**src/rtl/timer_counter.sv**
```systemverilog
`default_nettype none
// ============================================================================
// Module   : timer_counter
// Purpose  : Memory-mapped 32-bit down-counting timer (one TC window) with
//            one-shot / auto-reload modes and a maskable interrupt request.
//            Word map: 0 CTRL {IM, Mode[1:0], En}, 1 PRESET, 2 COUNT (RO),
//            3 reserved (reads 0, writes ignored).
// Options  : TC_AUTORELOAD_EN - when defined, Mode 01 reloads and restarts
//            after expiry; when undefined every mode behaves as one-shot.
// Revision : 1.0 - initial release
// ============================================================================
module timer_counter #(
  parameter logic [31:0] BASE = 32'h0000_7F00
) (
  input  logic        clk,
  input  logic        reset_n,
  input  logic [3:2]  Addr,
  input  logic        WE,
  input  logic [31:0] Din,
  output logic [31:0] Dout,
  output logic        IRQ
);

  // --------------------------------------------------------------------------
  // Register offsets and FSM encoding
  // --------------------------------------------------------------------------
  localparam logic [1:0] c_off_ctrl   = 2'd0;
  localparam logic [1:0] c_off_preset = 2'd1;
  localparam logic [1:0] c_off_count  = 2'd2;

  localparam logic [1:0] ST_IDLE = 2'd0;
  localparam logic [1:0] ST_LOAD = 2'd1;
  localparam logic [1:0] ST_CNT  = 2'd2;
  localparam logic [1:0] ST_INT  = 2'd3;

  // CTRL bit positions
  localparam int c_bit_en = 0;
  localparam int c_bit_im = 3;

  // --------------------------------------------------------------------------
  // State
  // --------------------------------------------------------------------------
  logic [1:0]  state_q,    state_d;
  logic [3:0]  ctrl_q,     ctrl_d;
  logic [31:0] preset_q,   preset_d;
  logic [31:0] count_q,    count_d;
  logic        irq_flag_q, irq_flag_d;

  logic [1:0]  word_off;
  logic        en;
  logic        reload_sel;
  logic        cpu_wr_ctrl;
  logic        cpu_wr_preset;

  // The bridge hands over raw address bits [3:2]; the window is normally
  // 16-byte aligned so this subtraction folds away, but it keeps the offset
  // correct should the window ever sit on a non-16-byte word boundary.
  assign word_off = Addr - BASE[3:2];

  assign en            = ctrl_q[c_bit_en];
  assign cpu_wr_ctrl   = WE && (word_off == c_off_ctrl);
  assign cpu_wr_preset = WE && (word_off == c_off_preset);

`ifdef TC_AUTORELOAD_EN
  // Only Mode 01 reloads; 1x is treated like one-shot.
  assign reload_sel = (ctrl_q[2:1] == 2'b01);
`else
  // Mode bits stay writable/readable for software, but never select reload.
  assign reload_sel = 1'b0;
`endif

  // Next-state: FSM update first, then CPU writes override where they collide.
  always_comb begin
    state_d    = state_q;
    ctrl_d     = ctrl_q;
    preset_d   = preset_q;
    count_d    = count_q;
    irq_flag_d = irq_flag_q;

    unique case (state_q)
      ST_IDLE: begin
        if (en) begin
          state_d = ST_LOAD;
        end
      end

      ST_LOAD: begin
        // preset_q is the pre-edge value, so a same-edge PRESET write is
        // only seen by the following LOAD.
        count_d = preset_q;
        state_d = ST_CNT;
      end

      ST_CNT: begin
        if (!en) begin
          state_d = ST_IDLE;
        end else if (count_q > 32'd1) begin
          count_d = count_q - 32'd1;
        end else begin
          // Covers both 1 and 0, so the counter never wraps below zero.
          count_d    = 32'd0;
          irq_flag_d = 1'b1;
          state_d    = ST_INT;
        end
      end

      ST_INT: begin
        if (reload_sel) begin
          irq_flag_d = 1'b0;
          state_d    = ST_LOAD;
        end else begin
          ctrl_d[c_bit_en] = 1'b0;
          state_d          = ST_IDLE;
        end
      end

      default: begin
        state_d = ST_IDLE;
      end
    endcase

    // A CTRL store replaces the whole field (including En cleared by INT)
    // and acknowledges any pending interrupt on the same edge.
    if (cpu_wr_ctrl) begin
      ctrl_d     = Din[3:0];
      irq_flag_d = 1'b0;
    end

    if (cpu_wr_preset) begin
      preset_d = Din;
    end
  end

  // State registers with asynchronous active-low reset.
  always_ff @(posedge clk or negedge reset_n) begin
    if (!reset_n) begin
      state_q    <= ST_IDLE;
      ctrl_q     <= 4'd0;
      preset_q   <= 32'd0;
      count_q    <= 32'd0;
      irq_flag_q <= 1'b0;
    end else begin
      state_q    <= state_d;
      ctrl_q     <= ctrl_d;
      preset_q   <= preset_d;
      count_q    <= count_d;
      irq_flag_q <= irq_flag_d;
    end
  end

  // Zero-latency read mux; the bridge registers Dout with other load data.
  always_comb begin
    Dout = 32'd0;
    unique case (word_off)
      c_off_ctrl:   Dout = {28'd0, ctrl_q};
      c_off_preset: Dout = preset_q;
      c_off_count:  Dout = count_q;
      default:      Dout = 32'd0;
    endcase
  end

  assign IRQ = irq_flag_q & ctrl_q[c_bit_im];

endmodule
`default_nettype wire
```
**config.mk**
```make
export PLATFORM = asap7
export DESIGN_NAME = timer_counter
export DESIGN_NICKNAME = d
export VERILOG_FILES = /design/src/rtl/timer_counter.sv
export SDC_FILE = /design/constraint.sdc
export NUM_CORES = 1
export LEC_CHECK = 0
export BUFFER_PORTS_ARGS = -buffer_cell BUFx2_ASAP7_75t_R
export CAP_MARGIN = 20
export CORE_MARGIN = 1.5
export CORE_UTILIZATION = 40
export CORNER = WC
export CTS_CLUSTER_DIAMETER = 15
export DETAILED_ROUTE_END_ITERATION = 8
export PLACE_DENSITY = 0.62
export SLEW_MARGIN = 20
export SYNTH_ARGS = -nofsm -noshare
export SYNTH_HDL_FRONTEND = slang
export SYNTH_SLANG_ARGS = --single-unit
```
**constraint.sdc**
```tcl
# times in ps, capacitances in fF
create_clock -name clk -period 610 [get_ports clk]
set_input_delay 183 -clock clk [delete_from_list [all_inputs] [get_ports clk]]
set_output_delay 183 -clock clk [all_outputs]
set_load 0.5 [all_outputs]
```
# Word level (Yosys, flattened, before mapping)
# Index checks and enable logic that the tools add are counted.
[word_totals]
ff_bits = 71
[op_classes]
n_addsub = 1
magnitude_cmp = 1
eq_ne = 9
muxes = 14
n_bitwise = 1
reduce_logical = 11
[ops]
columns = ["cell", "count"]
rows = [
  ["$pmux 32 s3", 1],
  ["$mux 32", 2],
  ["$pmux 32 s2", 1],
  ["$gt 32x1->1 const B", 1],
  ["$sub 32x1->32 const B", 1],
  ["$pmux 2 s4", 1],
  ["$reduce_bool 2->1", 4],
  ["$eq 2x2->1 const B", 3],
  ["$mux 1", 6],
  ["$mux 2", 3],
  ["$ne 2x2->1 const B", 3],
  ["$eq 2x1->1 const B", 2],
  ["$logic_not 2->1", 2],
  ["$reduce_and 2->1", 2],
  ["$ne 3x3->1 const B", 1],
  ["$reduce_and 3->1", 1],
  ["$logic_and 1x1->1", 2],
  ["$and 1x1->1", 1],
]

# Logic depth before layout (Yosys ltp)
# Gate-level depths: netlist of run 1.
[logic_depth]
word_depth = 5
ltp_mapped = 8

# Least setup slack after synthesis of run 1
# Ideal clock, no wire load.
[synth_timing]
kind = "input-to-output"
startpoint = "in Addr[3] (netlist name)"
endpoint = "out Dout[11]"
t_arrival_ps = 451.9
t_required_ps = 427.0
slack_ps = -24.9
stages = 5
path_buffers = 2
cell_sequence = "BUFx2 INVx1 NAND2x1 BUFx2 OAI22x1"
[synth_between]
elab_chain_cells = 2
elab_cells_between_ends = 4
classes_between = "2 x eq/ne; 1 x mux; 1 x reduce/logical"
[synth_lines]
columns = ["item", "line_no", "rtl"]
rows = [
  ["start, declared", "17", "input logic [3:2] Addr,"],
  ["$eq 2x2->1, or another cell as far along", "154", "unique case (word_off)"],
  ["$pmux 32 s3 *", "154", ""],
  ["end, declared", "20", "output logic [31:0] Dout,"],
]
# Every way passes the cells marked *; elsewhere a longest branch is shown, timed or not.

# Worst setup path in the final report of run 1
[layout_timing]
startpoint = "in Addr[3] (netlist name)"
endpoint = "out Dout[21]"
# The elaborated chain is that of the path after synthesis.

==> qor.yml, run 1 <==
swShare_pct: 41.4
clock_path_buffers: 2
cts-root-buf: "BUFx4"
vias_per_cell: 7.56
power_frac_comb_pct: 46.9
die_area_sq_um: 264
crit_type: "primary input to output pin"
fin_setup_tns_ps: 0
max_freq_mhz: 1680
drv_slew: 0
final.setup_skew_ps: 6.64
most-common-layout-cells: "85 x BUFx2, 71 x DFFASRHQNx1, 71 x TIEHIx1"
grt_max_degree: 65
fill_cells: 922
regArea_sq_um: 26.9
hold_depth: 1
antennaDiodeCount: 0
leakage_nw: 726
outcome: "complete, no violations"
drtIter0Drc: 80
cts_sinks: 71
cp_slowest_stage_delay_ps: 57
critPathMostFrequentCell: "BUFx2"
yosysTopAreaCell: "DFFASRHQNx1"
final_common_cell: "BUFx2"
die_y_um: 16.2
gp_congestion: 0.545
yosys_warnings: 1
cts_max_level: 3
avgSynthCellArea_sq_um: 0.140
path_cells: "BUFx2 > INVx1 > NAND2x2 > BUFx3 > OAI22x1 > BUFx2"
route.antenna.remaining_nets: 0
slew_headroom_pct: 40.6
async_flop_share_pct: 100
rsz0062_at_grt: "false"
num_io_pins: 70
wl_mm: 1.63
grt_usage_pct: 7.53
slowest_stage: "BUFx3"
port_buffers: 69
hold_buffers: 0
r2r_cells: 5
crit_path_start: "Addr[3]"
cts_setup_buffers: 0
drc: 0
hold_path.class: "flip-flop to flip-flop"
wl_per_cell_um: 2.28
power_density_nw_per_um2: 6740
max-vdd-ir-drop_mv: 1.95
multiInputGateArea_sq_um: 36.8
fin_ws_ps: 14.2
netlist.area_leader.share_pct: 38.4
dp_slack_ps: 15.0
synth-seq-cells: 71
grt_pass1_wl_mm: 2.56
final_nets: 650
post-dp-hpwl_mm: 1.16
pwr-share-seq_pct: 38.3
yosysSeqAreaShare_pct: 38.4
synth.area.top_cells: "DFFASRHQNx1 38%, AO21x1 8.5%, OAI22x1 8.1%, NOR2x1 4.9%, NAND2x1 4.7%"
r2r_start: "count_q[0]$_DFFE_PN0P_"
hold_start: "irq_flag_q$_DFFE_PN0P_"
numCtsBuffers: 9
core_region_area_sq_um: 171
synthDistinctLibCells: 38
overflow: 0
fin_crit_ps: 596
grt_pass1_vias: 4858
hold_viol: 0
tritoncts: "done"
synth_ff_type: "DFFASRHQNx1"
synthCells: 502
die_x_um: 16.2
p_clk_share_pct: 14.8
post_cts_resized: 0
max_cap_viol_count: 0
row_count: 48
worst_pin_slew_ps: 190
min_period_over_period_pct: 97.7
p_switching_uw: 222
insertion_delay_ps: 94
worstPathArrival_ps: 413
power.internal_uw: 314
synth_area_sq_um: 70.1
drive_above_1_share_pct: 27.7
finalSetupViolations: 0
clk_pin_slew_worst_paths_ps: 35
end_kind: "output pin"
cp_max_fo: 11
startpoint_type: "primary input"
worstPathRequired_ps: 427
initial_core_util_pct: 41.1
area_delta_synth_final_pct: 13.6
vias: 5398
drtPass1Iterations: 2
cell usage after synthesis (all sizes together), types with 2 or more instances:
master and n:
NAND2 38, AO22 11, AND2 20, BUF 60, DFFASRHQN 71, OA22 2, OR3 5, AO21 68
OAI22 39, AO31 2, NAND3 4, AO32 16, OA21 15, AND5 10, AND4 22, OA211 7
OA31 2, NOR2 39, AOI21 11, AND3 18, OAI21 9, INV 26
cell families after synthesis:
group | share of synthesized area, %
AND/OR/NAND/NOR | 21.7
buffers and inverters | 9.13
other | 0.0624
flip-flops | 38.4
AO/OA/AOI/OAI | 30.5
XOR/XNOR | 0.229
per-stage QoR:
step / power [mW] / instance area [sq um] / utilization (%) / cells / hold WS, ps
floorplan: 0.445 / 73.3 / - / 572 / 84.5
finish: 0.537 / 79.6 / 46.6 / 714 / 92.4
CTS: 0.537 / 79.6 / 46.6 / 714 / 93.0
global placement: 0.456 / 77.8 / 45.6 / 698 / 92.6
global route: 0.558 / 79.6 / 46.6 / 714 / 95.7
detailed placement: 0.459 / 77.8 / 45.6 / 698 / 93.2
registers in the layout, indices dropped and copies added (netlist names):
| signal | flops |
|---|---|
| count_q | 32 |
| ctrl_q | 4 |
| irq_flag_q | 1 |
| preset_q | 32 |
| state_q | 2 |
cell type report:
type,instances,area share [%]
well taps,96,3.52
flip-flops and latches,71,33.8
repair buffers,90,8.79
inverters,26,1.45
clock buffers,15,2.20
multi-input cells,344,46.2
clock inverters,1,0.110
tie cells,71,3.90
worst max-delay path, delay by kind of cell:
kind | cells | cell delay, ps
and+or+nand+nor | 1 | 27
buffers and inverters | 4 | 166
AOI/OAI and AO/OA | 1 | 29
path summary, 6_finish.rpt:
kind,endpoint,slack (ps)
worst max register to register,count_q[23]$_DFFE_PN0P_,107
worst max-delay path,Dout[21],14
min in group asynchronous,preset_q[9]$_DFFE_PN0P_,110
worst min-delay path,irq_flag_q$_DFFE_PN0P_,92
max in group asynchronous,preset_q[26]$_DFFE_PN0P_,360
worst min register to register,irq_flag_q$_DFFE_PN0P_,92
power groups by stage:
stage	Sequential [mW]	Clock, mW	Combinational, mW
after floorplan	0.184	0	0.260
after global placement	0.208	0	0.248
after detailed placement	0.208	0	0.251
after CTS	0.205	0.0801	0.252
after global routing	0.209	0.0837	0.265
final	0.206	0.0794	0.252
layer usage:
metal  GRT usage, %  wire length (um)
M7                0                 0
M6                0                 0
M5             1.89                47
M4             2.38               138
M3             14.8               772
M2             17.6               666
No activity file was read; power rests on OpenSTA's default activity.
==> run 2, diff against run 1 <==
MAX_ROUTING_LAYER = M5   (was unset)
==> run 2 against run 1 <==
Flip-flop and latch count stayed put. Critical path depth did not move. Sequential share of layout area grew 0.068 points. Critical endpoint is now Dout[28]. Clock skew increased by 0.20 ps. Clock-buffer cell count down 1. Combinational power about the same. Design area shrank 0.20%. Critical path type unchanged. First-iteration DRC count rose by 75%. Global-route usage is 2.3 points higher. Total power shrank 1.1%. Via count shrank 1.6%. Sequential power barely moved.
==> qor.yml, run 2 (synthesis results as in run 1) <==
rsz0062_at_grt: "false"  # unchanged
finalSetupViolations: 0  # unchanged
reg_top3: "count_q: 32 flops, preset_q: 32 flops, ctrl_q: 4 flops"  # unchanged
startpoint_type: "primary input"  # unchanged
drive_above_1_share_pct: 27.7  # unchanged
overflow: 0  # unchanged
route.antenna.remaining_nets: 0  # unchanged
worst_pin_slew_ps: 192  # was 190 ps
drtIter0Drc: 140  # was 80
antennaDiodeCount: 0  # unchanged
finalPower_uw: 531  # was 537 uW
fill_cells: 895  # was 922
fin_hold_ws_ps: 92.4  # about the same
max_cap_viol_count: 0  # unchanged
power_density_nw_per_um2: 6680  # was 6740 nW/um^2
drtPass1Iterations: 4  # was 2
min_period_over_period_pct: 98.0  # was 97.7%
end_kind: "output pin"  # unchanged
final_common_cell: "BUFx2"  # unchanged
cts_setup_buffers: 0  # unchanged
die_area_sq_um: 264  # unchanged
num_io_pins: 70  # unchanged
drc: 0  # unchanged
numCtsBuffers: 9  # unchanged
leakage_nw: 721  # was 726 nW
post_cts_resized: 0  # unchanged
hold_start: "irq_flag_q$_DFFE_PN0P_"  # unchanged
fin_setup_tns_ps: 0  # unchanged
max_freq_mhz: 1670  # was 1680 MHz
grt_max_degree: 65  # unchanged
drv_slew: 0  # unchanged
insertion_delay_ps: 94  # about the same
vias: 5310  # was 5398
worstPathArrival_ps: 415  # was 413 ps
post-dp-hpwl_mm: 1.16  # about the same
row_count: 48  # unchanged
fin_crit_ps: 598  # was 596 ps
worstPathRequired_ps: 427  # about the same
gp_congestion: 0.592  # was 0.545
final_nets: 650  # unchanged
r2r_slack_ps: 112  # was 107 ps
most-common-layout-cells: "85 x BUFx2, 71 x DFFASRHQNx1, 71 x TIEHIx1"  # unchanged
min_to: "irq_flag_q$_DFFE_PN0P_"  # unchanged
cp_max_fo: 11  # unchanged
grt_pass1_vias: 4917  # was 4858
die_x_um: 16.2  # unchanged
max-vdd-ir-drop_mv: 1.87  # was 1.95 mV
core_region_area_sq_um: 171  # unchanged
cts_sinks: 71  # unchanged
grt_usage_pct: 9.81  # was 7.53%
initial_core_util_pct: 41.1  # unchanged
clk_pin_slew_worst_paths_ps: 35  # about the same
outcome: "complete, no violations"  # unchanged
clock_path_buffers: 2  # unchanged
final.setup_skew_ps: 6.85  # was 6.64 ps
hold_depth: 1  # unchanged
vias_per_cell: 7.44  # was 7.56
wl_per_cell_um: 2.28  # about the same
r2r_end: "count_q[23]$_DFFE_PN0P_"  # unchanged
hold_path.class: "flip-flop to flip-flop"  # unchanged
grt_pass1_wl_mm: 2.55  # was 2.56 mm
area_delta_synth_final_pct: 13.3  # was 13.6%
tritoncts: "done"  # unchanged
hold_viol: 0  # unchanged
wl_mm: 1.63  # about the same
die_y_um: 16.2  # unchanged
r2r_start: "count_q[0]$_DFFE_PN0P_"  # unchanged
final_util_pct: 46.5  # was 46.6%
hold_buffers: 0  # unchanged
cts_max_level: 3  # unchanged
port_buffers: 69  # unchanged
cts-root-buf: "BUFx4"  # unchanged
r2r_cells: 5  # unchanged
crit_type: "primary input to output pin"  # unchanged
slew_headroom_pct: 39.9  # was 40.6%
## run 2: cell count changes in the layout (fill, tap and decap cells not counted), sizes merged
cell	before	now
INV	27	28
BUF	105	104
## run 2: how the worst max path moves through the flow
stage | to | cells after the start | from
after global placement | Dout[21] | 6 | Addr[3]
after CTS | Dout[28] | 6 | Addr[3]
after floorplan | Dout[11] | 5 | Addr[3]
final | Dout[28] | 6 | Addr[3]
after global routing | Dout[28] | 6 | Addr[3]
after detailed placement | Dout[28] | 6 | Addr[3]
## run 2: where the power goes
part	internal (mW)	leakage, nW	total, mW	switching, mW
clock	0.0352	27.7	0.0729	0.0377
combinational	0.123	523	0.252	0.128
sequential	0.149	170	0.206	0.0562
## run 2: metal layers
| metal | GRT usage (%) | routed length (um) | vias to the layer above |
|---|---|---|---|
| M7 | - | 0 | - |
| M4 | 2.40 | 136 | 38 |
| M6 | - | 0 | 0 |
| M3 | 14.4 | 771 | 308 |
| M2 | 17.9 | 676 | 3004 |
| M1 | - | - | 1960 |
| M5 | 2.03 | 45 | 0 |
## run 2: layout make-up
| class | count | area, sq um | area share, % |
|---|---|---|---|
| clock buffer | 14 | 1.52 | 1.91 |
| clock inverter | 2 | 0.160 | 0.202 |
| inverter | 26 | 1.15 | 1.45 |
| multi-input combinational | 344 | 36.8 | 46.3 |
| sequential | 71 | 26.9 | 33.9 |
| tap | 96 | 2.80 | 3.52 |
| tie | 71 | 3.11 | 3.91 |
| timing repair buffer | 90 | 7.00 | 8.81 |
## run 2: metrics by stage
step           setup slack [ps]  instance area, sq um  std cells
4_1_cts                    12.3                  79.5        714
5_1_grt                   0.263                  79.5        714
3_3_place_gp               17.5                  77.8        698
6_report                   12.4                  79.5        714
2_1_floorplan              28.6                  73.3        572
3_5_place_dp               13.1                  77.8        698
## run 2: worst max-delay path: stages
cell	delay, ps
BUFx2	41
INVx1	34
NAND2x2	27
BUFx3	58
OAI22x1	32
BUFx2	36
==> run 3, diff against run 2 <==
GPL_TIMING_DRIVEN = 0   (was unset)
==> run 3 against run 2 <==
Core utilization increased by 2.6 points. Sequential power is 8% lower. Register-to-register slack worse by 20 ps. Combinational power up 25%. Critical path type unchanged. Die area unchanged.
==> qor.yml, run 3 (synthesis results as in run 1) <==
outcome: "complete, no violations"  # unchanged
fill_cells: 921  # was 895
drc: 0  # unchanged
worstPathRequired_ps: 427  # about the same
vias: 5667  # was 5310
gp_congestion: 0.601  # was 0.592
area_delta_synth_final_pct: 19.6  # was 13.3%
slew_headroom_pct: 66.9  # was 39.9%
cts-root-buf: "BUFx4"  # unchanged
clock_path_buffers: 2  # unchanged
die_x_um: 16.2  # unchanged
cts_max_level: 3  # unchanged
drv_slew: 0  # unchanged
slowest_stage: "BUFx4f"  # was BUFx3
drive_above_1_share_pct: 32.7  # was 27.7%
die_area_sq_um: 264  # unchanged
end_kind: "output pin"  # unchanged
worstPathArrival_ps: 412  # was 415 ps
path_cells: "BUFx2 > INVx2 > NAND2x2 > BUFx4f > OAI22x1 > BUFx2"  # was BUFx2 > INVx1 > NAND2x2 > BUFx3 > OAI22x1 > BUFx2
clk_pin_slew_worst_paths_ps: 35  # about the same
top_layer: "M5"  # unchanged
wl_per_cell_um: 2.44  # was 2.28 um
initial_core_util_pct: 41.1  # unchanged
rsz0062_at_grt: "false"  # unchanged
hold_path.class: "flip-flop to flip-flop"  # unchanged
final_util_pct: 49.1  # was 46.5%
power_density_nw_per_um2: 6870  # was 6680 nW/um^2
leakage_nw: 812  # was 721 nW
core_region_area_sq_um: 171  # unchanged
worst_pin_slew_ps: 106  # was 192 ps
wl_mm: 1.84  # was 1.63 mm
wl_m4_um: 191  # was 136 um
row_count: 48  # unchanged
grt_max_degree: 32  # was 65
cp_max_fo: 10  # was 11
drtIter0Drc: 114  # was 140
wl_m2_um: 714  # was 676 um
placed_cells: 737  # was 698
cp_slowest_stage_delay_ps: 53  # was 58 ps
r2r_slack_ps: 92  # was 112 ps
crit_buf_inv: 4  # unchanged
final_common_cell: "BUFx2"  # unchanged
port_buffers: 67  # was 69
startpoint_type: "primary input"  # unchanged
fin_crit_ps: 595  # was 598 ps
final_cell_count_no_fill: 756  # was 714
vias_per_cell: 7.50  # was 7.44
most-common-layout-cells: "102 x BUFx2, 71 x DFFASRHQNx1, 71 x TIEHIx1"  # was 85 x BUFx2, 71 x DFFASRHQNx1, 71 x TIEHIx1
critPathMostFrequentCell: "BUFx2"  # unchanged
grt_pass1_vias: 5005  # was 4917
final.setup_skew_ps: 6.95  # was 6.85 ps
crit_type: "primary input to output pin"  # unchanged
grt_pass1_wl_mm: 2.77  # was 2.55 mm
route.antenna.remaining_nets: 0  # unchanged
numCtsBuffers: 9  # unchanged
finalSetupViolations: 0  # unchanged
num_io_pins: 70  # unchanged
routed-wl-m3_um: 879  # was 771 um
drtPass1Iterations: 3  # was 4
post-dp-hpwl_mm: 1.36  # was 1.16 mm
hold_buffers: 0  # unchanged
max-vdd-ir-drop_mv: 1.60  # was 1.87 mV
antennaDiodeCount: 0  # unchanged
die_y_um: 16.2  # unchanged
max_cap_viol_count: 0  # unchanged
overflow: 0  # unchanged
reg_top3: "count_q: 32 flops, preset_q: 32 flops, ctrl_q: 4 flops"  # unchanged
grt_usage_pct: 10.9  # was 9.81%
max_freq_mhz: 1680  # was 1670 MHz
final_nets: 693  # was 650
path_delay_family: "buffers and inverters"  # unchanged
hold_viol: 0  # unchanged
min_period_over_period_pct: 97.5  # was 98.0%
fin_setup_tns_ps: 0  # unchanged
tritoncts: "done"  # unchanged
insertion_delay_ps: 93  # was 94 ps
cts_sinks: 71  # unchanged
finalPower_uw: 576  # was 531 uW
run 3: changes by cell type in the layout (fill, tap and decap cells not counted), sizes merged:
cell / previous run / this run
BUF: 104 / 148
INV: 28 / 26
run 3: through the flow:
step           worst slack [ps]  hold slack [ps]  cell area, sq um
6_report                   15.2             90.8              83.8
2_1_floorplan              28.6             84.5              73.3
5_1_grt                   0.617             92.9              83.8
3_3_place_gp              -43.8             91.6              80.9
4_1_cts                  0.0527             91.8              83.7
3_5_place_dp              -44.9             91.7              81.6
run 3: worst paths after layout:
kind,startpoint,end,cells past startpoint
min in group asynchronous,reset_n,count_q[5]$_DFFE_PN0P_,1
max in group asynchronous,reset_n,count_q[27]$_DFFE_PN0P_,2
max,Addr[2],Dout[3],6
min,irq_flag_q$_DFFE_PN0P_,irq_flag_q$_DFFE_PN0P_,1
max reg2reg,state_q[0]$_DFFE_PN0P_,count_q[20]$_DFFE_PN0P_,6
min reg2reg,irq_flag_q$_DFFE_PN0P_,irq_flag_q$_DFFE_PN0P_,1
run 3: final cells by class:
cell class	count	area (sq um)	area share [%]
clock buffer	15	1.59	1.90
tap	96	2.80	3.34
inverter	26	1.18	1.41
tie	71	3.11	3.70
multi-input combinational	344	36.9	44.0
timing repair buffer	73	5.86	6.99
sequential	71	26.9	32.1
buffer	60	5.53	6.59
run 3: what timing repair did:
action / CTS / global route
endpoints found under the hold margin: 0 / 0
setup buffers: 3 / 1
pin swaps: 2 / 1
resized for setup: 11 / 3
gates cloned: 0 / 0
endpoints found under the setup margin: 30 / 21
run 3: worst register-to-register path, stage delays in order, from the launching register on:
cell,delay (ps)
DFFASRHQNx1,123
INVx1,65
OR3x1,93
AND2x4,64
INVx2,48
AND5x1,70
OR3x1,27
run 3: power breakdown:
| group | switching, mW | internal (mW) |
|---|---|---|
| Combinational | 0.158 | 0.156 |
| Clock | 0.0365 | 0.0353 |
| Sequential | 0.0397 | 0.149 |
| Total | 0.234 | 0.340 |
run 3: per-layer routing:
metal	global-route usage (%)	up-vias
M2	19.9	3195
M5	2.48	0
M4	2.13	44
M1	-	2045
M6	-	0
M3	16.4	383
M7	-	-
